### src/rtl/mem_pkg.sv
// mem_pkg: shared FSM state type, default memory window (BASE_DEFAULT, DEPTH_DEFAULT) and the big-endian byte-lane select
package mem_pkg;
  typedef enum logic [1:0] {IDLE, ACCESS, DONE} state_e;
  localparam int unsigned BASE_DEFAULT = 1024;
  localparam int unsigned DEPTH_DEFAULT = 64;
  function automatic logic [7:0] byte_lane(input logic [31:0] w, input logic [1:0] k);
    return w[31-8*k -: 8];
  endfunction
endpackage

### src/rtl/mem_byte_master_if.sv
// mem_byte_master_if: byte bus; master drives byte_req/byte_we/byte_addr/byte_wdata, slave returns byte_rdata/byte_ack
interface mem_byte_master_if;
  logic byte_req;
  logic byte_we;
  logic [31:0] byte_addr;
  logic [7:0] byte_wdata;
  logic [7:0] byte_rdata;
  logic byte_ack;
  modport master(output byte_req, byte_we, byte_addr, byte_wdata, input byte_rdata, byte_ack);
  modport slave(input byte_req, byte_we, byte_addr, byte_wdata, output byte_rdata, byte_ack);
endinterface

### src/rtl/mem_byte_master_word_assembler.sv
// word_assembler: byte shift register (clk, rst, clr, load, byte_i); word_o is the held bytes followed by byte_i
module word_assembler (
  input  logic        clk,
  input  logic        rst,
  input  logic        clr,
  input  logic        load,
  input  logic [7:0]  byte_i,
  output logic [31:0] word_o
);
  logic [23:0] sh_q;
  assign word_o = {sh_q, byte_i};
  always_ff @(posedge clk)
    if (rst || clr) sh_q <= '0;
    else if (load) sh_q <= {sh_q[15:0], byte_i};
endmodule

### src/rtl/mem_byte_master.sv
// mem_byte_master: word MEMread/MEMwrite (address, data) -> four byte transactions on bus; freeze stalls, MEMresult/err report
module mem_byte_master
  import mem_pkg::*;
#(
  parameter int unsigned BASE  = BASE_DEFAULT,
  parameter int unsigned DEPTH = DEPTH_DEFAULT
) (
  input  logic                     clk,
  input  logic                     rst,
  input  logic                     MEMread,
  input  logic                     MEMwrite,
  input  logic [31:0]              address,
  input  logic [31:0]              data,
  output logic [31:0]              MEMresult,
  output logic                     freeze,
  output logic                     err,
  mem_byte_master_if.master        bus
);
  state_e      state_q;
  logic [1:0]  k_q;
  logic [31:0] wdat_q, res_q, baddr_q, off_d, asm_word;
  logic [7:0]  bwd_q;
  logic        err_q, req_q, bwe_q, mem_req, oor, hit;
  assign mem_req = MEMread | MEMwrite;
  assign off_d = (address & ~32'd3) - BASE;
  assign oor = ({1'b0, off_d} + 33'd3) >= 33'(DEPTH);
  assign hit = state_q == ACCESS && bus.byte_ack;
  assign freeze = (state_q == IDLE && mem_req) || state_q == ACCESS;
  assign MEMresult = res_q;
  assign err = err_q;
  assign bus.byte_req = req_q;
  assign bus.byte_we = bwe_q;
  assign bus.byte_addr = baddr_q;
  assign bus.byte_wdata = bwd_q;
  word_assembler u_asm (
    .clk   (clk),
    .rst   (rst),
    .clr   (state_q == IDLE && mem_req),
    .load  (hit && !bwe_q),
    .byte_i(bus.byte_rdata),
    .word_o(asm_word)
  );
  always_ff @(posedge clk)
    if (rst) begin
      state_q <= IDLE;
      k_q     <= '0;
      wdat_q  <= '0;
      res_q   <= '0;
      err_q   <= 1'b0;
      req_q   <= 1'b0;
      bwe_q   <= 1'b0;
      baddr_q <= '0;
      bwd_q   <= '0;
    end else
      unique case (state_q)
        IDLE:
          if (mem_req) begin
            wdat_q  <= data;
            k_q     <= '0;
            state_q <= oor ? DONE : ACCESS;
            err_q   <= oor;
            req_q   <= !oor;
            if (oor && !MEMwrite) res_q <= '0;
            if (!oor) begin
              bwe_q   <= MEMwrite;
              baddr_q <= off_d;
              bwd_q   <= data[31:24];
            end
          end
        ACCESS:
          if (bus.byte_ack) begin
            k_q     <= k_q + 2'd1;
            baddr_q <= baddr_q + 32'd1;
            bwd_q   <= byte_lane(wdat_q, k_q + 2'd1);
            if (k_q == 2'd3) begin
              state_q <= DONE;
              req_q   <= 1'b0;
              if (!bwe_q) res_q <= asm_word;
            end
          end
        DONE: begin
          state_q <= IDLE;
          err_q   <= 1'b0;
        end
        default: state_q <= IDLE;
      endcase
endmodule
### src/flat_wrapper.sv
// flat-port wrapper written by rule: the top's interface ports become plain ports
module mem_byte_master_flat import mem_pkg::*;
#(
  parameter int unsigned BASE  = BASE_DEFAULT,
  parameter int unsigned DEPTH = DEPTH_DEFAULT
)
  (clk, rst, MEMread, MEMwrite, address, data, MEMresult, freeze, err, bus_byte_req, bus_byte_we, bus_byte_addr, bus_byte_wdata, bus_byte_rdata, bus_byte_ack);
  mem_byte_master_if bus_i ();
  input  logic clk;
  input  logic rst;
  input  logic MEMread;
  input  logic MEMwrite;
  input  logic [31:0] address;
  input  logic [31:0] data;
  output logic [31:0] MEMresult;
  output logic freeze;
  output logic err;
  output wire logic [$bits(bus_i.byte_req)-1:0] bus_byte_req;
  output wire logic [$bits(bus_i.byte_we)-1:0] bus_byte_we;
  output wire logic [$bits(bus_i.byte_addr)-1:0] bus_byte_addr;
  output wire logic [$bits(bus_i.byte_wdata)-1:0] bus_byte_wdata;
  input wire logic [$bits(bus_i.byte_rdata)-1:0] bus_byte_rdata;
  input wire logic [$bits(bus_i.byte_ack)-1:0] bus_byte_ack;
  assign bus_byte_req = bus_i.byte_req;
  assign bus_byte_we = bus_i.byte_we;
  assign bus_byte_addr = bus_i.byte_addr;
  assign bus_byte_wdata = bus_i.byte_wdata;
  assign bus_i.byte_rdata = bus_byte_rdata;
  assign bus_i.byte_ack = bus_byte_ack;
  mem_byte_master #(.BASE(BASE), .DEPTH(DEPTH)) u_core (.clk(clk), .rst(rst), .MEMread(MEMread), .MEMwrite(MEMwrite), .address(address), .data(data), .MEMresult(MEMresult), .freeze(freeze), .err(err), .bus(bus_i));
endmodule
### config.mk
export PLATFORM = asap7
export DESIGN_NAME = mem_byte_master_flat
export DESIGN_NICKNAME = d
export VERILOG_FILES = /design/src/rtl/mem_pkg.sv /design/src/rtl/mem_byte_master_if.sv /design/src/rtl/mem_byte_master_word_assembler.sv /design/src/rtl/mem_byte_master.sv /design/src/flat_wrapper.sv
export SDC_FILE = /design/constraint.sdc
export NUM_CORES = 1
export LEC_CHECK = 0
export BUFFER_PORTS_ARGS = -buffer_cell BUFx2_ASAP7_75t_R
export CORE_MARGIN = 1.5
export CORE_UTILIZATION = 60
export CORNER = BC
export DETAILED_ROUTE_END_ITERATION = 8
export GPL_ROUTABILITY_DRIVEN = 1
export PLACE_DENSITY = 0.88
export SYNTH_ARGS = -nofsm -noshare
export SYNTH_HDL_FRONTEND = slang
export SYNTH_SLANG_ARGS = --single-unit
### constraint.sdc
# times in ps, capacitances in fF
create_clock -name clk -period 615 [get_ports clk]
set_input_delay 123 -clock clk [delete_from_list [all_inputs] [get_ports clk]]
set_output_delay 123 -clock clk [all_outputs]
set_load 5 [all_outputs]
### asap7_excerpts/config.mk
# Some lines of asap7/config.mk
# The design's config.mk overrides what is set with ?=.
export DONT_USE_CELLS          = *x1p*_ASAP7* *xp*_ASAP7*
export DONT_USE_CELLS          += SDF* ICG*
export PLACE_DENSITY ?= 0.60
export MIN_ROUTING_LAYER       ?= M2
export MIN_CLK_ROUTING_LAYER   ?= M4
export MAX_ROUTING_LAYER       ?= M7
### asap7_excerpts/tech.lef
# Some lines of asap7/lef/asap7_tech_1x_201209.lef
LAYER M1
  TYPE ROUTING ;
  DIRECTION VERTICAL ;
  PITCH 0.036 ;
  WIDTH 0.018 ;
END M1
LAYER M2
  TYPE ROUTING ;
  DIRECTION HORIZONTAL ;
  WIDTH 0.018 ;
  PITCH 0.045 0.036 ;
END M2
LAYER M3
  TYPE ROUTING ;
  DIRECTION VERTICAL ;
  PITCH 0.036 ;
  WIDTH 0.018 ;
END M3
LAYER M4
  TYPE ROUTING ;
  DIRECTION HORIZONTAL ;
  PITCH 0.048 ;
  WIDTH 0.024 ;
END M4
LAYER M5
  TYPE ROUTING ;
  DIRECTION VERTICAL ;
  PITCH 0.048 ;
  WIDTH 0.024 ;
END M5
LAYER M6
  TYPE ROUTING ;
  DIRECTION HORIZONTAL ;
  PITCH 0.064 ;
  WIDTH 0.032 ;
END M6
LAYER M7
  TYPE ROUTING ;
  DIRECTION VERTICAL ;
  PITCH 0.064 ;
  WIDTH 0.032 ;
  TYPE ROUTING ;
  DIRECTION VERTICAL ;
END M7
# Some lines of asap7/lef/asap7sc7p5t_28_R_1x_220121a.lef
SITE asap7sc7p5t
  CLASS CORE ;
  SIZE 0.054 BY 0.270 ;
END asap7sc7p5t
### asap7_excerpts/setRC.tcl
# Some lines of asap7/setRC.tcl
# Resistance in kohm and capacitance in fF, per um of wire. Final timing uses extracted values instead.
set_layer_rc -layer M2 -resistance 4.62311E-02 -capacitance 1.84542E-01
set_layer_rc -layer M3 -resistance 3.63251E-02 -capacitance 1.53955E-01
set_layer_rc -layer M4 -resistance 2.03083E-02 -capacitance 1.89434E-01
set_layer_rc -layer M5 -resistance 1.93005E-02 -capacitance 1.71593E-01
set_layer_rc -layer M6 -resistance 1.18619E-02 -capacitance 1.76146E-01
set_layer_rc -layer M7 -resistance 1.25311E-02 -capacitance 1.47030E-01
set_wire_rc -signal -resistance 3.23151E-02 -capacitance 1.73323E-01
set_wire_rc -clock -resistance 5.13971E-02 -capacitance 1.44549E-01
### asap7_excerpts/cells.lib
/* Parts of the Liberty data used for synthesis and timing (excerpt, values as in the source). It
   holds, for a selection of cell families, the type with the most instances after synthesis of the
   first run. Some cells of the worst setup path after layout of the first run are included. Some of
   that path's arcs have their delay table, with only the index points near the path's slews and
   loads. Further tables are examples, with their first few index points only. All files have the
   units and conditions of the first. Everything else is left out. */
/* asap7/lib/NLDM/asap7sc7p5t_AO_RVT_FF_nldm_211120.lib.gz */
library (asap7sc7p5t_AO_RVT_FF_nldm_211120) {
  delay_model : table_lookup;
  capacitive_load_unit (1,ff);
  leakage_power_unit : "1pW";
  time_unit : "1ps";
  voltage_unit : "1V";
  nom_temperature : 0;
  nom_voltage : 0.77;
  operating_conditions (PVT_0P77V_0C) {
    process : 1;
    temperature : 0;
    voltage : 0.77;
  }
  lu_table_template (delay_template_7x7_x1) {
    variable_1 : input_net_transition;
    variable_2 : total_output_net_capacitance;
  }
  cell (AO21x1_ASAP7_75t_R) {
    area : 0.08748;
    pin (Y) {
      direction : output;
      function : "(A1 * A2) + (B)";
      max_capacitance : 46.08;
      timing () {
        related_pin : "A1";
        timing_sense : positive_unate;
        timing_type : combinational;
        cell_rise (delay_template_7x7_x1) {
          index_1 ("20, 40, 80");
          index_2 ("0.72, 1.44");
          values ( \
            "14.6324, 16.9478", \
            "16.6418, 18.9863", \
            "19.4189, 21.8306" \
          );
        }
      }
    }
    pin (A1) {
      direction : input;
      capacitance : 0.620008;
    }
    pin (A2) {
      direction : input;
      capacitance : 0.634173;
    }
    pin (B) {
      direction : input;
      capacitance : 0.634463;
    }
  }
}
/* asap7/lib/NLDM/asap7sc7p5t_INVBUF_RVT_FF_nldm_220122.lib.gz */
library (asap7sc7p5t_INVBUF_RVT_FF_nldm_211120) {
  lu_table_template (delay_template_7x7_x1) {
    variable_1 : input_net_transition;
    variable_2 : total_output_net_capacitance;
  }
  cell (BUFx3_ASAP7_75t_R) {
    area : 0.08748;
    pin (Y) {
      direction : output;
      function : "A";
      max_capacitance : 92.16;
      timing () {
        related_pin : "A";
        timing_sense : positive_unate;
        timing_type : combinational;
        cell_rise (delay_template_7x7_x1) {
          index_1 ("80, 160, 320");
          index_2 ("5.76, 11.52");
          values ( \
            "28.8689, 34.2457", \
            "35.0564, 40.4207", \
            "42.1955, 48.0169" \
          );
        }
      }
    }
    pin (A) {
      direction : input;
      capacitance : 0.693513;
    }
  }
  cell (INVx1_ASAP7_75t_R) {
    area : 0.04374;
    leakage_power () {
      value : 32.6162;
    }
    pin (Y) {
      direction : output;
      function : "!A";
      max_capacitance : 46.08;
    }
    pin (A) {
      direction : input;
      capacitance : 0.683716;
    }
  }
}
/* asap7/lib/NLDM/asap7sc7p5t_OA_RVT_FF_nldm_211120.lib.gz */
library (asap7sc7p5t_OA_RVT_FF_nldm_211120) {
  lu_table_template (delay_template_7x7_x1) {
    variable_1 : input_net_transition;
    variable_2 : total_output_net_capacitance;
  }
  cell (OA211x2_ASAP7_75t_R) {
    area : 0.11664;
    leakage_power () {
      value : 109.87;
    }
    pin (Y) {
      direction : output;
      function : "(A1 * B * C) + (A2 * B * C)";
      max_capacitance : 92.16;
    }
    pin (A1) {
      direction : input;
      capacitance : 0.541166;
    }
    pin (A2) {
      direction : input;
      capacitance : 0.570419;
    }
    pin (B) {
      direction : input;
      capacitance : 0.437017;
    }
    pin (C) {
      direction : input;
      capacitance : 0.447261;
    }
  }
  cell (OA31x2_ASAP7_75t_R) {
    area : 0.2187;
    pin (Y) {
      direction : output;
      function : "(A1 * B1) + (A2 * B1) + (A3 * B1)";
      max_capacitance : 92.16;
      timing () {
        related_pin : "A2";
        timing_sense : positive_unate;
        timing_type : combinational;
        cell_fall (delay_template_7x7_x1) {
          index_1 ("10, 20");
          index_2 ("1.44, 2.88");
          values ( \
            "18.0389, 20.5606", \
            "20.169, 22.7025" \
          );
        }
      }
    }
    pin (A1) {
      direction : input;
      capacitance : 0.976859;
    }
    pin (A2) {
      direction : input;
      capacitance : 0.981166;
    }
    pin (A3) {
      direction : input;
      capacitance : 1.15869;
    }
    pin (B1) {
      direction : input;
      capacitance : 0.556164;
    }
  }
  cell (OAI21x1_ASAP7_75t_R) {
    area : 0.11664;
    pin (Y) {
      direction : output;
      function : "(!A1 * !A2) + (!B)";
      max_capacitance : 46.08;
      timing () {
        related_pin : "A2";
        timing_sense : negative_unate;
        timing_type : combinational;
        cell_rise (delay_template_7x7_x1) {
          index_1 ("40, 80, 160");
          index_2 ("11.52, 23.04, 46.08");
          values ( \
            "43.4584, 72.717, 131.206", \
            "52.9224, 82.4706, 140.835", \
            "66.4664, 100.974, 160.968" \
          );
        }
      }
    }
    pin (A1) {
      direction : input;
      capacitance : 1.23921;
    }
    pin (A2) {
      direction : input;
      capacitance : 1.07892;
    }
    pin (B) {
      direction : input;
      capacitance : 1.37889;
    }
  }
}
/* asap7/lib/NLDM/asap7sc7p5t_SIMPLE_RVT_FF_nldm_211120.lib.gz */
library (asap7sc7p5t_SIMPLE_RVT_FF_nldm_250407) {
  lu_table_template (delay_template_7x7) {
    variable_1 : input_net_transition;
    variable_2 : total_output_net_capacitance;
  }
  cell (NAND2x1_ASAP7_75t_R) {
    area : 0.08748;
    cell_leakage_power : 73.0228;
    leakage_power () {
      value : 73.0228;
    }
    pin (Y) {
      direction : output;
      function : "(!A) + (!B)";
      max_capacitance : 46.08;
    }
    pin (A) {
      direction : input;
      capacitance : 1.07898;
    }
    pin (B) {
      direction : input;
      capacitance : 1.08055;
    }
  }
  cell (OR3x1_ASAP7_75t_R) {
    area : 0.08748;
    cell_leakage_power : 72.8067;
    leakage_power () {
      value : 72.8067;
    }
    pin (Y) {
      direction : output;
      function : "(A) + (B) + (C)";
      max_capacitance : 46.08;
      timing () {
        related_pin : "A";
        timing_sense : positive_unate;
        timing_type : combinational;
        cell_fall (delay_template_7x7) {
          index_1 ("40, 80");
          index_2 ("1.44, 2.88, 5.76");
          values ( \
            "29.1725, 33.542, 41.0852", \
            "35.8486, 40.2492, 47.8224" \
          );
        }
      }
    }
    pin (A) {
      direction : input;
      capacitance : 0.653695;
    }
    pin (B) {
      direction : input;
      capacitance : 0.613187;
    }
    pin (C) {
      direction : input;
      capacitance : 0.646268;
    }
  }
}
/* asap7/lib/NLDM/asap7sc7p5t_SEQ_RVT_FF_nldm_220123.lib */
library (asap7sc7p5t_SEQ_RVT_FF_nldm_220123) {
  power_lut_template (passive_power_template_7x1) {
    variable_1 : input_transition_time;
  }
  cell (DFFHQNx1_ASAP7_75t_R) {
    area : 0.2916;
    leakage_power () {
      value : 150.698;
    }
    pin (QN) {
      direction : output;
      function : "IQN";
      max_capacitance : 46.08;
    }
    pin (CLK) {
      direction : input;
      capacitance : 0.52201;
      internal_power () {
        when : "(!D * !QN)";
        fall_power (passive_power_template_7x1) {
          index_1 ("5, 10, 20");
          values ( \
            "0.729938, 0.724046, 0.718802" \
          );
        }
      }
    }
    pin (D) {
      direction : input;
      capacitance : 0.62135;
    }
    ff (IQN,IQNN) {
      clocked_on : "CLK";
      next_state : "!D";
    }
  }
}
Word level (Yosys, flattened, before mapping)
Index checks and enable logic that the tools add are counted.
{"block": "word_totals", "ff_bits": 135, "latch_bits": 0, "ramBits": 0, "mem_bits_ro": 0, "memories": 0}
{"block": "classes", "n_addsub": 5, "mul": 0, "div_mod_pow": 0, "n_lt_le_gt_ge": 1, "eq_ne": 9, "shifts": 1, "n_mux": 28, "n_bitwise": 2, "n_reduce_logical": 20}
{"operator": "two-way mux 32 bit", "count": 8}
{"operator": "one-hot mux 32 bit (2 select lines)", "count": 2}
{"operator": "indexed part select 39 x 33 -> 8 bit", "count": 1}
{"operator": "adder 32 x 2 -> 33 bit (second input constant)", "count": 1}
{"operator": ">= comparator 33 x 7 -> 1 bit (second input constant)", "count": 1}
{"operator": "adder 32 x 1 -> 32 bit (second input constant)", "count": 1}
{"operator": "subtractor 32 x 11 -> 32 bit (second input constant)", "count": 1}
{"operator": "two-way mux 8 bit", "count": 3}
{"operator": "one-hot mux 8 bit (2 select lines)", "count": 1}
{"operator": "two-way mux 2 bit", "count": 6}
{"operator": "inequality test 2 bit (second input constant)", "count": 5}
{"operator": "AND reduction 3 bit", "count": 3}
{"operator": "one-hot mux 2 bit (2 select lines)", "count": 2}
{"operator": "AND reduction 4 bit", "count": 2}
{"operator": "AND reduction 6 bit", "count": 1}
{"operator": "subtractor 5 x 5 -> 6 bit (first input constant)", "count": 1}
{"operator": "== test 2 bit (second input constant)", "count": 2}
{"operator": "logical AND 1 bit", "count": 4}
{"operator": "two-way mux 1 bit", "count": 4}
{"operator": "one-hot mux 1 bit (2 select lines)", "count": 2}
{"operator": "AND reduction 2 bit", "count": 2}
{"operator": "nonzero test 2 bit", "count": 2}
{"operator": "logical NOT 1 bit", "count": 3}
{"operator": "adder 2 x 1 -> 2 bit (second input constant)", "count": 1}
{"operator": "6 further kinds", "count": 7}

Longest topological paths before layout
Gate-level depths: netlist of the first run.
{"block": "depth", "word_depth": 7, "depth_mapped": 11}

Hierarchy
Synthesis of the first run repeated with hierarchy kept, for this count alone.
{"block": "unflattened", "hier_cells": 849, "hier_area_um2": 105.020}
{"mod": "mem_byte_master", "n_inst": 1, "cells_each": 729, "area_per_inst_um2": 89.798}
{"mod": "word_assembler", "n_inst": 1, "cells_each": 120, "area_per_inst_um2": 15.222}

Worst setup path after synthesis of the first run
No wires, ideal clock.
{"block": "synth_path", "kind": "input to register", "startpoint": "input address[12]", "endpoint": "register u_core.baddr_q[25] (netlist: u_core.bus.byte_addr[25])", "t_arrival_ps": 347.5, "required_ps": 599.8, "slack_ps": 252.3, "cell_stages": 11, "cell_sequence": "OR5x1 -> BUFx6f -> OR3x1 -> OA31x2 -> OR5x1 -> BUFx6f -> OA21x2 -> BUFx6f -> BUFx3 -> NAND2x1 -> OA211x2"}
{"block": "synth_via", "elab_chain_cells": 5, "elab_cells_between_ends": 8}
{"item": "start: declaration", "line": "flat_wrapper.sv:13", "text": "input logic [31:0] address;"}
{"item": "subtractor 32 x 11 -> 32 bit *", "line": "mem_byte_master.sv:25", "text": "assign off_d = (address & ~32'd3) - BASE;"}
{"item": "adder 32 x 2 -> 33 bit", "line": "mem_byte_master.sv:26", "text": "assign oor = ({1'b0, off_d} + 33'd3) >= 33'(DEPTH);"}
{"item": ">= comparator 33 x 7 -> 1 bit", "line": "mem_byte_master.sv:26"}
{"item": "inequality test 2 bit (no source line)"}
{"item": "AND reduction 4 bit (no source line)"}
{"item": "end signal: assignment", "line": "mem_byte_master.sv:73", "text": "baddr_q <= baddr_q + 32'd1;"}
{"item": "end: declaration", "line": "mem_byte_master.sv:21", "text": "logic [31:0] wdat_q, res_q, baddr_q, off_d, asm_word;"}
Every way passes the cells marked *; elsewhere a longest branch is shown, timed or not. The select of a mux whose other input is x is not followed.
A chain may end at the register's enable or synchronous reset.

Worst setup path in the final report of the first run
{"block": "layout_path", "startpoint": "input address[12]", "endpoint": "register u_core.baddr_q[11] (netlist: u_core.bus.byte_addr[11])"}
{"block": "layout_via", "elab_chain_cells": 5}
{"item": "subtractor 32 x 11 -> 32 bit", "line": "mem_byte_master.sv:25"}
{"item": "adder 32 x 2 -> 33 bit", "line": "mem_byte_master.sv:26"}
{"item": ">= comparator 33 x 7 -> 1 bit", "line": "mem_byte_master.sv:26"}
{"item": "inequality test 2 bit (no source line)"}
{"item": "AND reduction 4 bit (no source line)"}
Every way passes these cells.

Cells and area after synthesis of the first run, for the excerpt's cell types
{"cell_type": "DFFHQNx1", "count": 135, "total_area_um2": 39.366}
{"cell_type": "INVx1", "count": 118, "total_area_um2": 5.161}
{"cell_type": "OA211x2", "count": 86, "total_area_um2": 10.031}
{"cell_type": "OR3x1", "count": 79, "total_area_um2": 6.911}
{"cell_type": "NAND2x1", "count": 78, "total_area_um2": 6.823}
{"cell_type": "AO21x1", "count": 65, "total_area_um2": 5.686}
{"cell_type": "OAI21x1", "count": 17, "total_area_um2": 1.983}
{"cell_type": "OA31x2", "count": 2, "total_area_um2": 0.437}
{"cell_type": "BUFx3", "count": 2, "total_area_um2": 0.175}
{"cell_type": "other types (23)", "count": 244, "total_area_um2": 24.305}
{"cell_type": "total", "count": 826, "total_area_um2": 100.879}

Worst setup path after layout of the first run, arc by arc
Extracted parasitics: loads include the wires, and delays are computed at the effective capacitance, not at the whole load.
{"block": "layout_path_start", "kind": "input to register", "port_arrival_ps": 123.0}
{"cell_type": "BUFx2", "arc": "A->Y", "edges": "fall->fall", "input_wire_delay_ps": 0.0, "input_transition_ps": 0.1, "output_load_fF": 3.50, "arc_delay_ps": 14.7}
{"cell_type": "OR5x1", "arc": "E->Y", "edges": "fall->fall", "input_wire_delay_ps": 0.3, "input_transition_ps": 12.3, "output_load_fF": 6.29, "arc_delay_ps": 50.5}
{"cell_type": "OR3x1", "arc": "A->Y", "edges": "fall->fall", "input_wire_delay_ps": 0.7, "input_transition_ps": 40.7, "output_load_fF": 2.64, "arc_delay_ps": 32.8}
{"cell_type": "OA31x2", "arc": "A2->Y", "edges": "fall->fall", "input_wire_delay_ps": 0.3, "input_transition_ps": 19.1, "output_load_fF": 1.29, "arc_delay_ps": 19.7}
{"cell_type": "OR5x1", "arc": "D->Y", "edges": "fall->fall", "input_wire_delay_ps": 0.1, "input_transition_ps": 9.2, "output_load_fF": 7.95, "arc_delay_ps": 52.6}
{"cell_type": "OAI21x1", "arc": "A2->Y", "edges": "fall->rise", "input_wire_delay_ps": 3.0, "input_transition_ps": 51.7, "output_load_fF": 19.29, "arc_delay_ps": 64.2}
{"cell_type": "BUFx3", "arc": "A->Y", "edges": "rise->rise", "input_wire_delay_ps": 2.7, "input_transition_ps": 135.8, "output_load_fF": 10.33, "arc_delay_ps": 36.4}
{"cell_type": "AO21x1", "arc": "A1->Y", "edges": "rise->rise", "input_wire_delay_ps": 3.0, "input_transition_ps": 28.8, "output_load_fF": 0.50, "arc_delay_ps": 14.8}
{"cell_type": "OA211x2", "arc": "B->Y", "edges": "rise->rise", "input_wire_delay_ps": 0.0, "input_transition_ps": 6.9, "output_load_fF": 0.66, "arc_delay_ps": 18.8}
{"block": "layout_path_end", "t_arrival_ps": 437.5, "required_ps": 664.1, "slack_ps": 226.7}

==> out/qor.txt, run 1 <==
===========================================================================================
Initial Util                                                                          61.6%
Number of buffers inserted during clock tree synthesis                                   17
Run status                                                                     finished, final reports clean
Number of distinct library cells after synthesis                                         32
Startpoint Class                                                                  input pin
Area share of the leading cell type in the synthesized netlist                        39.0%
Height of the die                                                                   16.0 um
Leading post-synthesis cells by cell area                                      DFFHQNx1_ASAP7_75t_R (39%), OA211x2_ASAP7_75t_R (9.9%), OR3x1_ASAP7_75t_R (6.9%), NAND2x1_ASAP7_75t_R (6.8%), AO21x1_ASAP7_75t_R (5.6%)
Placed wire-length estimate after detailed placement                                1520 um
Post-route standard cell area excluding fillers                                   116 sq um
Number of global-route vias before repair                                              7079
Clock H-tree levels                                                                       4
Post-route setup TNS                                                                   0 ps
Via count                                                                              7712
Number of nets still failing antenna checks after routing                                 0
Most common cell after layout, fill and taps aside                             BUFx2_ASAP7_75t_R
Worst Hold Endpoint                                                            u_core.bus.byte_addr[31]
Area after DPL                                                                    110 sq um
Number of cells on the critical path                                                      9
Cell-by-cell trace of the critical path                                        BUFx2, OR5x1, OR3x1, OA31x2, OR5x1, OAI21x1, BUFx3, AO21x1, OA211x2
Multi-input gate area in the final layout                                        51.2 sq um
Flop2flop setup slack                                                                258 ps
Number of filler instances in the final layout                                          839
Fmax                                                                               2580 MHz
Max clock buf depth                                                                       2
Worst-case clock skew                                                               3.38 ps
# resized after CTS                                                                       0
Area of the core region                                                           164 sq um
Sort of element at the end of the critical path                                        flop
First-pass GRT wire length                                                          3390 um
Setup slack at placement                                                             165 ps
Pwr per Cell Area                                                              7070 mW/mm^2
Number of design-rule violations left by the first detailed-router iteration            216
Leak                                                                                75.8 nW
Cell count of the worst hold path                                                         1
Top cell by count, worst path                                                  OR5x1_ASAP7_75t_R
Antenna diode count                                                                       0
Largest net degree at the start of global routing                                        47
Width of the die                                                                    16.0 um
Layout cell share with drive strength beyond 1                                        37.2%
Nets                                                                                   1012
Global-route usage over all layers                                                    9.96%
Final worst-path cycle share                                                          63.1%
Main flop type after synthesis                                                 DFFHQNx1_ASAP7_75t_R
Worst IR Drop VDD                                                                 0.00273 V
Warnings, synthesis                                                                       1
Number of iterations in the first detailed-routing pass                                   4
Count of cells along the worst register-to-register path                                  7
Worst-skew pair later-pin latency                                                     62 ps
Relative slew slack                                                                   31.2%
Top cell family by delay on the critical path                                  simple AND/OR/NAND/NOR gates
Data arrival time of the critical path                                               437 ps
Post-synthesis register bit count                                                       135
Cell count after synthesis                                                              826
Die area                                                                          255 sq um
Most used cells in the layout excluding fill and tap cells                     BUFx2_ASAP7_75t_R (151), DFFHQNx1_ASAP7_75t_R (135), INVx1_ASAP7_75t_R (118), OA211x2_ASAP7_75t_R (86), OR3x1_ASAP7_75t_R (79)
Worst reg2reg path startpoint                                                  u_core.state_q[0]
Number of failing setup endpoints in the final timing report                              0
Max-capacitance violation count                                                           0
Total grt overflow                                                                        0
CTS hold repair buffers                                                                   0
Pins over their slew limit                                                                0
Setup CP Type                                                                        in2reg
Clock sink count                                                                        135
Power, Total                                                                         819 uW
Clock root buffer                                                              BUFx4_ASAP7_75t_R
Area added between synthesis and finish                                               14.8%
Crit Path Max Fanout                                                                     21
Dominant cell type by area after synthesis                                     DFFHQNx1_ASAP7_75t_R
Number of cells after detailed placement                                               1010
Number of top-level pins                                                                153
Required time of the worst setup path                                                664 ps
Worst R2R End                                                                  u_core.bus.byte_addr[11]
Proportion of synthesized chip area in sequential cells                               39.0%
Final critical-path required period                                                  388 ps
TritonCTS clock tree                                                                   done
Mean cell area of the mapped netlist                                            0.122 sq um
Number of buffer and inverter stages on the critical path                                 2
Final number of hold-violating endpoints                                                  0
Library cell contributing the largest single delay on the critical path        OAI21x1_ASAP7_75t_R
Delay contributed by the slowest stage of the critical path                           64 ps
Via density                                                                            7.40
Final standard cell count with taps included and fillers excluded                      1042
Reg area                                                                         39.4 sq um
RSZ-0062 raised after global routing                                                  false
Quantity of I/O buffers inserted on ports                                               150
# rows                                                                                   47
Clk pin slew, worst setup/hold paths                                                  11 ps
Final core area utilization                                                           70.7%
Wire length reported by the detailed router                                         2110 um
Routability Congestion                                                                0.558
Transition time at the pin with the least slew margin                                220 ps
Number of nets produced by synthesis                                                    903
WHS                                                                                 35.5 ps
Detail-routed net length per standard cell                                          2.02 um
Hold Startpoint                                                                u_core.bus.byte_addr[31]
Number of buffers added for setup after CTS                                               0
Worst setup slack after layout                                                       227 ps
Path type of the worst min-delay path                                               reg2reg
Cell area after synthesis                                                         101 sq um
Synth async-reset ratio                                                                  0%
DRC                                                                                       0
===========================================================================================
-- sequential cells by signal (all words and copies together), names as in the netlist --
register,flops
u_core.state_q,2
u_core.u_asm.sh_q,24
u_core.bus.byte_wdata,8
u_core.MEMresult,32
u_core.k_q,2
u_core.bus.byte_we,1
u_core.wdat_q,32
u_core.bus.byte_req,1
u_core.err,1
u_core.bus.byte_addr,32
-- worst max path at each step --
| stage | start | slack, ps | endpoint |
|---|---|---|---|
| global placement | address[13] | 167 | u_core.bus.byte_addr[11] |
| global route | address[12] | 222 | u_core.bus.byte_addr[23] |
| detailed placement | address[12] | 165 | u_core.bus.byte_addr[11] |
| floorplan | address[12] | 252 | u_core.bus.byte_addr[25] |
| finish | address[12] | 227 | u_core.bus.byte_addr[11] |
| CTS | address[12] | 231 | u_core.bus.byte_addr[11] |
-- final cells by class --
cell class,count,area share (%)
Tap cell,94,2.37
Multi-Input combinational cell,509,44.3
Inverter,118,4.46
Clock buffer,26,4.71
Clock inverter,6,0.453
Sequential cell,135,34.0
Timing Repair Buffer,154,9.75
-- synthesized netlist by cell type (all sizes together) (4+ instances only) --
cell type  instances
OR4               18
OR5                8
AOI21             12
OR3               79
INV              118
NAND2             78
OA21              24
OR2               27
AOI221             4
AO21              65
XNOR2              5
OA211             86
AND2              19
OAI21             17
DFFHQN           135
BUF               64
AO22               5
NOR2              18
AO32               9
AND3              19
-- where the power goes --
group / internal [mW] / switching (mW)
Combinational: 0.0355 / 0.0389
Sequential: 0.344 / 0.00701
Clock: 0.253 / 0.141
Total: 0.632 / 0.187
-- logic make-up (layout without fill, tap and decap cells) --
family	Yosys count	in the layout	share of synthesized area, %
flops	135	135	39.0
simple gates	272	272	24.3
xor+xnor	6	6	0.954
compound gates	231	231	25.6
buf+inv	182	304	10.2
-- layer usage --
layer | wire, um | track usage, % | share of wire [%] | up-vias
M3 | 990 | 19.3 | 47 | 575
M6 | 0 | 0 | 0 | 0
M7 | 0 | 0 | 0 | -
M2 | 753 | 22.0 | 36 | 3985
M5 | 85 | 3.26 | 4.0 | 0
M1 | - | - | - | 3054
M4 | 281 | 4.10 | 13 | 98
(Power assumes the default switching activity.)
==> run 2: changes to the inputs <==
Settings changed: CORE_UTILIZATION 60 to 51, PLACE_DENSITY 0.88 to 0.8.
Clock period 615 ps to 320 ps, I/O delays scaled along.
==> run 2 against run 1 <==
Via count is 2.2% higher. Setup slack lost 190 ps. Routed wire length up 4.9%. Final cell count rose by 3.1%. Clock power is 93% higher. Power increased by 94%. Largest cell class unchanged. Utilization fell by 9.3 points. Sequential power increased by 91%. Die area is 14% higher. Critical endpoint is now u_core.bus.byte_addr[22]. Clock skew grew 0.33 ps.
==> out/qor.txt, run 2 (synthesis results as in run 1) <==
===========================================================================================
Most common cell after layout, fill and taps aside                             BUFx2_ASAP7_75t_R
Internal power                                                                      1.24 mW
Crit Path Max Fanout                                                                      6
Final number of hold-violating endpoints                                                  0
# rows                                                                                   51
Number of buffers inserted during clock tree synthesis                                   17
Die area                                                                          291 sq um
Post-route setup TNS                                                                   0 ps
Layout cell share with drive strength beyond 1                                        38.8%
Routability Congestion                                                                0.564
Clock H-tree levels                                                                       4
Clk pin slew, worst setup/hold paths                                                  10 ps
Final worst-path cycle share                                                          89.2%
Antenna diode count                                                                       0
Path type of the worst min-delay path                                                in2reg
Relative slew slack                                                                   45.0%
Power, Total                                                                        1.59 mW
Worst-skew pair later-pin latency                                                     62 ps
Pwr per Cell Area                                                              13400 mW/mm^2
RSZ-0062 raised after global routing                                                  false
Worst Hold Endpoint                                                            u_core.bus.byte_addr[2]
Required time of the worst setup path                                                370 ps
Hold Startpoint                                                                         rst
Share of power burned in the clock network                                            47.9%
Area of the core region                                                           193 sq um
Delay contributed by the slowest stage of the critical path                           46 ps
M3 wire length                                                                      1050 um
Via count                                                                              7878
Cell-by-cell trace of the critical path                                        OR3x1, OR5x1, OR4x1, BUFx3, OR4x1, XNOR2x2, AO221x1, OAI21x1
Reported net switching power                                                         351 uW
Number of failing setup endpoints in the final timing report                              0
Fmax                                                                               3500 MHz
Count of cells along the worst register-to-register path                                  8
Top cell family by delay on the critical path                                  simple AND/OR/NAND/NOR gates
Width of the die                                                                    17.1 um
Placed wire-length estimate after detailed placement                                1580 um
Initial Util                                                                          52.2%
Startpoint Class                                                                       flop
Area added between synthesis and finish                                               17.6%
Flop2flop setup slack                                                                 35 ps
Sort of element at the end of the critical path                                        flop
Data arrival time of the critical path                                               336 ps
Quantity of I/O buffers inserted on ports                                               150
Share of power burned in registers                                                    42.4%
Setup CP Type                                                                       reg2reg
Nets                                                                                   1037
Top cell by count, worst path                                                  OR4x1_ASAP7_75t_R
Run status                                                                     finished, final reports clean
Via density                                                                            7.34
Global-route usage over all layers                                                    9.18%
Max clock buf depth                                                                       2
Pins over their slew limit                                                                0
Number of iterations in the first detailed-routing pass                                   4
Clock sink count                                                                        135
Setup slack at placement                                                            5.07 ps
TritonCTS clock tree                                                                   done
Net Sw Frac                                                                           22.1%
Cell count of the worst hold path                                                         2
Worst R2R End                                                                  u_core.bus.byte_addr[22]
Max-capacitance violation count                                                           0
Number of global-route vias before repair                                              7152
Height of the die                                                                   17.1 um
Number of nets still failing antenna checks after routing                                 0
Final critical-path required period                                                  285 ps
Worst-case clock skew                                                               3.71 ps
WHS                                                                                 19.1 ps
Number of top-level pins                                                                153
Wire length reported by the detailed router                                         2210 um
Final core area utilization                                                           61.3%
# resized after CTS                                                                       0
Total grt overflow                                                                        0
Worst reg2reg path startpoint                                                  u_core.bus.byte_addr[0]
Largest net degree at the start of global routing                                        63
Worst IR Drop VDD                                                                 0.00441 V
Worst setup slack after layout                                                      34.7 ps
Number of design-rule violations left by the first detailed-router iteration            211
Wire length on M2                                                                    827 um
Detail-routed net length per standard cell                                          2.06 um
DRC                                                                                       0
Transition time at the pin with the least slew margin                                176 ps
Number of buffers added for setup after CTS                                               0
Share of power burned in combinational logic                                           9.8%
Clock root buffer                                                              BUFx4_ASAP7_75t_R
Total length of routed M4 wires                                                      259 um
Most used cells in the layout excluding fill and tap cells                     BUFx2_ASAP7_75t_R (153), DFFHQNx1_ASAP7_75t_R (135), INVx1_ASAP7_75t_R (118), OA211x2_ASAP7_75t_R (86), OR3x1_ASAP7_75t_R (79)
Library cell contributing the largest single delay on the critical path        DFFHQNx1_ASAP7_75t_R
Leak                                                                                79.6 nW
CTS hold repair buffers                                                                   0
First-pass GRT wire length                                                          3480 um
Number of buffer and inverter stages on the critical path                                 1
===========================================================================================
## run 2: worst reg2reg max path: stages, from the launching register on
cell and delay, ps:
DFFHQNx1_ASAP7_75t_R 46, OR3x1_ASAP7_75t_R 32, OR5x1_ASAP7_75t_R 43, OR4x1_ASAP7_75t_R 41, BUFx3_ASAP7_75t_R 24, OR4x1_ASAP7_75t_R 35, XNOR2x2_ASAP7_75t_R 21, AO221x1_ASAP7_75t_R 24
OAI21x1_ASAP7_75t_R 10
## run 2: per-stage QoR
stage | std cells | cell area, sq um
final | 1074 | 119
after global routing | 1074 | 119
after detailed placement | 1043 | 113
after global placement | 1043 | 113
after floorplan | 826 | 101
after CTS | 1074 | 119
## run 2: worst max-delay path by stage
stage | depth (start not counted) | from | to
3_5_place_dp | 9 | address[17] | u_core.bus.byte_addr[26]
4_1_cts | 8 | u_core.bus.byte_addr[0] | u_core.bus.byte_addr[22]
5_1_grt | 8 | u_core.bus.byte_addr[0] | u_core.bus.byte_addr[22]
3_3_place_gp | 9 | address[17] | u_core.bus.byte_addr[26]
6_report | 8 | u_core.bus.byte_addr[0] | u_core.bus.byte_addr[22]
2_1_floorplan | 11 | address[12] | u_core.bus.byte_addr[25]
## run 2: routing by layer
metal	track usage, %	share of wire (%)	up-vias
M1	-	-	3103
M2	20.6	37	4144
M3	17.8	47	537
M4	3.93	12	92
M5	2.64	3.5	2
M6	0	0	0
M7	0	0	-
## run 2: power groups by stage
| stage | Combinational [mW] | Sequential (mW) | Clock [mW] |
|---|---|---|---|
| 3_5_place_dp | 0.154 | 0.691 | 0 |
| 6_report | 0.155 | 0.672 | 0.759 |
| 4_1_cts | 0.155 | 0.672 | 0.761 |
| 5_1_grt | 0.162 | 0.672 | 0.782 |
| 3_3_place_gp | 0.153 | 0.691 | 0 |
| 2_1_floorplan | 0.115 | 0.689 | 0 |
## run 2: final cells by class
type	count	area [sq um]
clock buffers	29	5.74
flip-flops and latches	135	39.4
clock inverters	2	0.175
fillers	1008	74.7
well taps	102	2.97
repair buffers	179	13.9
multi-input cells	509	51.2
inverters	118	5.16
==> run 3: changes to the inputs <==
Settings changed: CORE_MARGIN 1.5 to 2.
==> run 3 against run 2 <==
Register-to-register slack lost 7 ps. Clock power shrank 3.0%. Sequential power is essentially flat. Via count shrank 0.75%. Maximum frequency shrank 2.4%. First-iteration DRC count grew 41%. Setup slack lost 7.2 ps.
==> out/qor.txt, run 3 (synthesis results as in run 1) <==
===========================================================================================
Nets                                                                                   1036
Wire length on M2                                                                    852 um
Most utilized layer in the global route result                                           M2
Top cell family by delay on the critical path                                  simple AND/OR/NAND/NOR gates
Number of cells after detailed placement                                               1042
Via density                                                                            7.28
Data arrival time of the critical path                                               344 ps
Delay contributed by the slowest stage of the critical path                           54 ps
Area after DPL                                                                    113 sq um
Post-route setup TNS                                                                   0 ps
Relative slew slack                                                                   45.8%
DRC                                                                                       0
Cell-by-cell trace of the critical path                                        OR3x1, OR5x1, OR4x1, OR5x1, XNOR2x2, AO211x2, OA211x2
Flop2flop setup slack                                                                 28 ps
Total length of routed M4 wires                                                      284 um
Number of buffer and inverter stages on the critical path                                 0
Clock H-tree levels                                                                       4
Transition time at the pin with the least slew margin                                173 ps
Number of failing setup endpoints in the final timing report                              0
Final standard cell count with taps included and fillers excluded                      1074
First-pass GRT wire length                                                          3610 um
M4 usage                                                                              4.01%
Largest net degree at the start of global routing                                        59
Layout cell share with drive strength beyond 1                                        38.8%
Final critical-path required period                                                  292 ps
Die area                                                                          326 sq um
Number of buffers added for setup after CTS                                               0
Worst IR Drop VDD                                                                 0.00510 V
Total grt overflow                                                                        0
Initial Util                                                                          52.4%
Wire length reported by the detailed router                                         2300 um
Number of top-level pins                                                                153
M3 layer usage reported by global route                                               16.1%
Detail-routed net length per standard cell                                          2.14 um
Pwr per Cell Area                                                              13200 mW/mm^2
Fmax                                                                               3420 MHz
# rows                                                                                   51
Quantity of I/O buffers inserted on ports                                               150
M3 wire length                                                                      1070 um
Run status                                                                     finished, final reports clean
Worst-case clock skew                                                               5.61 ps
Worst-skew pair later-pin latency                                                     63 ps
Antenna diode count                                                                       0
Clock root buffer                                                              BUFx4_ASAP7_75t_R
CTS hold repair buffers                                                                   0
Number of global-route vias before repair                                              7152
Final number of hold-violating endpoints                                                  0
Max-capacitance violation count                                                           0
Top cell by count, worst path                                                  OR5x1_ASAP7_75t_R
Final worst-path cycle share                                                          91.4%
Routability Congestion                                                                0.556
TritonCTS clock tree                                                                   done
Clk pin slew, worst setup/hold paths                                                  15 ps
M2 track demand over resource                                                         18.6%
Sort of element at the end of the critical path                                        flop
Path type of the worst min-delay path                                                in2reg
Leak                                                                                79.1 nW
Pins over their slew limit                                                                0
Global-route usage over all layers                                                    8.42%
Most common cell after layout, fill and taps aside                             BUFx2_ASAP7_75t_R
Final core area utilization                                                           61.5%
Number of filler instances in the final layout                                         1039
Area added between synthesis and finish                                               17.4%
Placed wire-length estimate after detailed placement                                1650 um
# resized after CTS                                                                       0
Number of iterations in the first detailed-routing pass                                   3
Number of design-rule violations left by the first detailed-router iteration            298
Width of the die                                                                    18.1 um
Number of nets still failing antenna checks after routing                                 0
Max clock buf depth                                                                       2
Clock sink count                                                                        135
Crit Path Max Fanout                                                                      8
Area of the core region                                                           193 sq um
Startpoint Class                                                                       flop
Library cell contributing the largest single delay on the critical path        OR5x1_ASAP7_75t_R
RSZ-0062 raised after global routing                                                  false
Post-route standard cell area excluding fillers                                   118 sq um
Height of the die                                                                   18.1 um
Setup CP Type                                                                       reg2reg
Most used cells in the layout excluding fill and tap cells                     BUFx2_ASAP7_75t_R (150), DFFHQNx1_ASAP7_75t_R (135), INVx1_ASAP7_75t_R (118), OA211x2_ASAP7_75t_R (86), OR3x1_ASAP7_75t_R (79)
Number of buffers inserted during clock tree synthesis                                   17
Required time of the worst setup path                                                372 ps
Via count                                                                              7819
===========================================================================================
## run 3: cell types whose count changed in the layout (fill, tap and decap cells not counted), sizes merged
cell and change:
BUF -7, CKINVDC +1, INV +6
## run 3: path summary, 6_finish.rpt
kind,startpoint,to,cells past startpoint
setup reg to reg,u_core.bus.byte_addr[0],u_core.bus.byte_addr[26],7
hold reg to reg,u_core.bus.byte_addr[31],u_core.bus.byte_addr[31],1
hold / removal,data[17],u_core.wdat_q[17],2
setup / recovery,u_core.bus.byte_addr[0],u_core.bus.byte_addr[26],7
## run 3: power breakdown
group,switching (mW),total [mW],leakage (nW),internal [mW]
Clock,0.294,0.736,5.32,0.442
Sequential,0.0115,0.671,22.1,0.660
Combinational,0.0788,0.155,51.7,0.0757
Total,0.385,1.56,79.1,1.18
## run 3: worst register-to-register path, stage by stage, from the launching register on
cell and delay [ps]:
DFFHQNx1_ASAP7_75t_R 46, OR3x1_ASAP7_75t_R 32, OR5x1_ASAP7_75t_R 54, OR4x1_ASAP7_75t_R 48, OR5x1_ASAP7_75t_R 41, XNOR2x2_ASAP7_75t_R 24
AO211x2_ASAP7_75t_R 19, OA211x2_ASAP7_75t_R 20
## run 3: layout make-up
cell class | instances | area [sq um] | area share, %
Clock buffer | 23 | 4.83 | 4.07
Clock inverter | 9 | 1.11 | 0.935
Inverter | 118 | 5.16 | 4.36
Multi-Input combinational cell | 509 | 51.2 | 43.3
Sequential cell | 135 | 39.4 | 33.2
Tap cell | 102 | 2.97 | 2.51
Timing Repair Buffer | 178 | 13.8 | 11.6
## run 3: metrics by stage
stage / power (mW) / setup slack (ps) / hold WS [ps]
after floorplan: 0.804 / 16.3 / 34.0
after global placement: 0.844 / 7.53 / 34.9
after detailed placement: 0.845 / 5.88 / 35.3
after CTS: 1.57 / 29.6 / 19.5
after global routing: 1.59 / 22.1 / 17.1
final: 1.56 / 27.5 / 19.9
## run 3: routing by layer
layer  vias up  share of wire, %
M3         494                46
M6           0                 0
M4          81                12
M1        3102                 -
M2        4142                37
M7           -                 0
M5           0               4.1
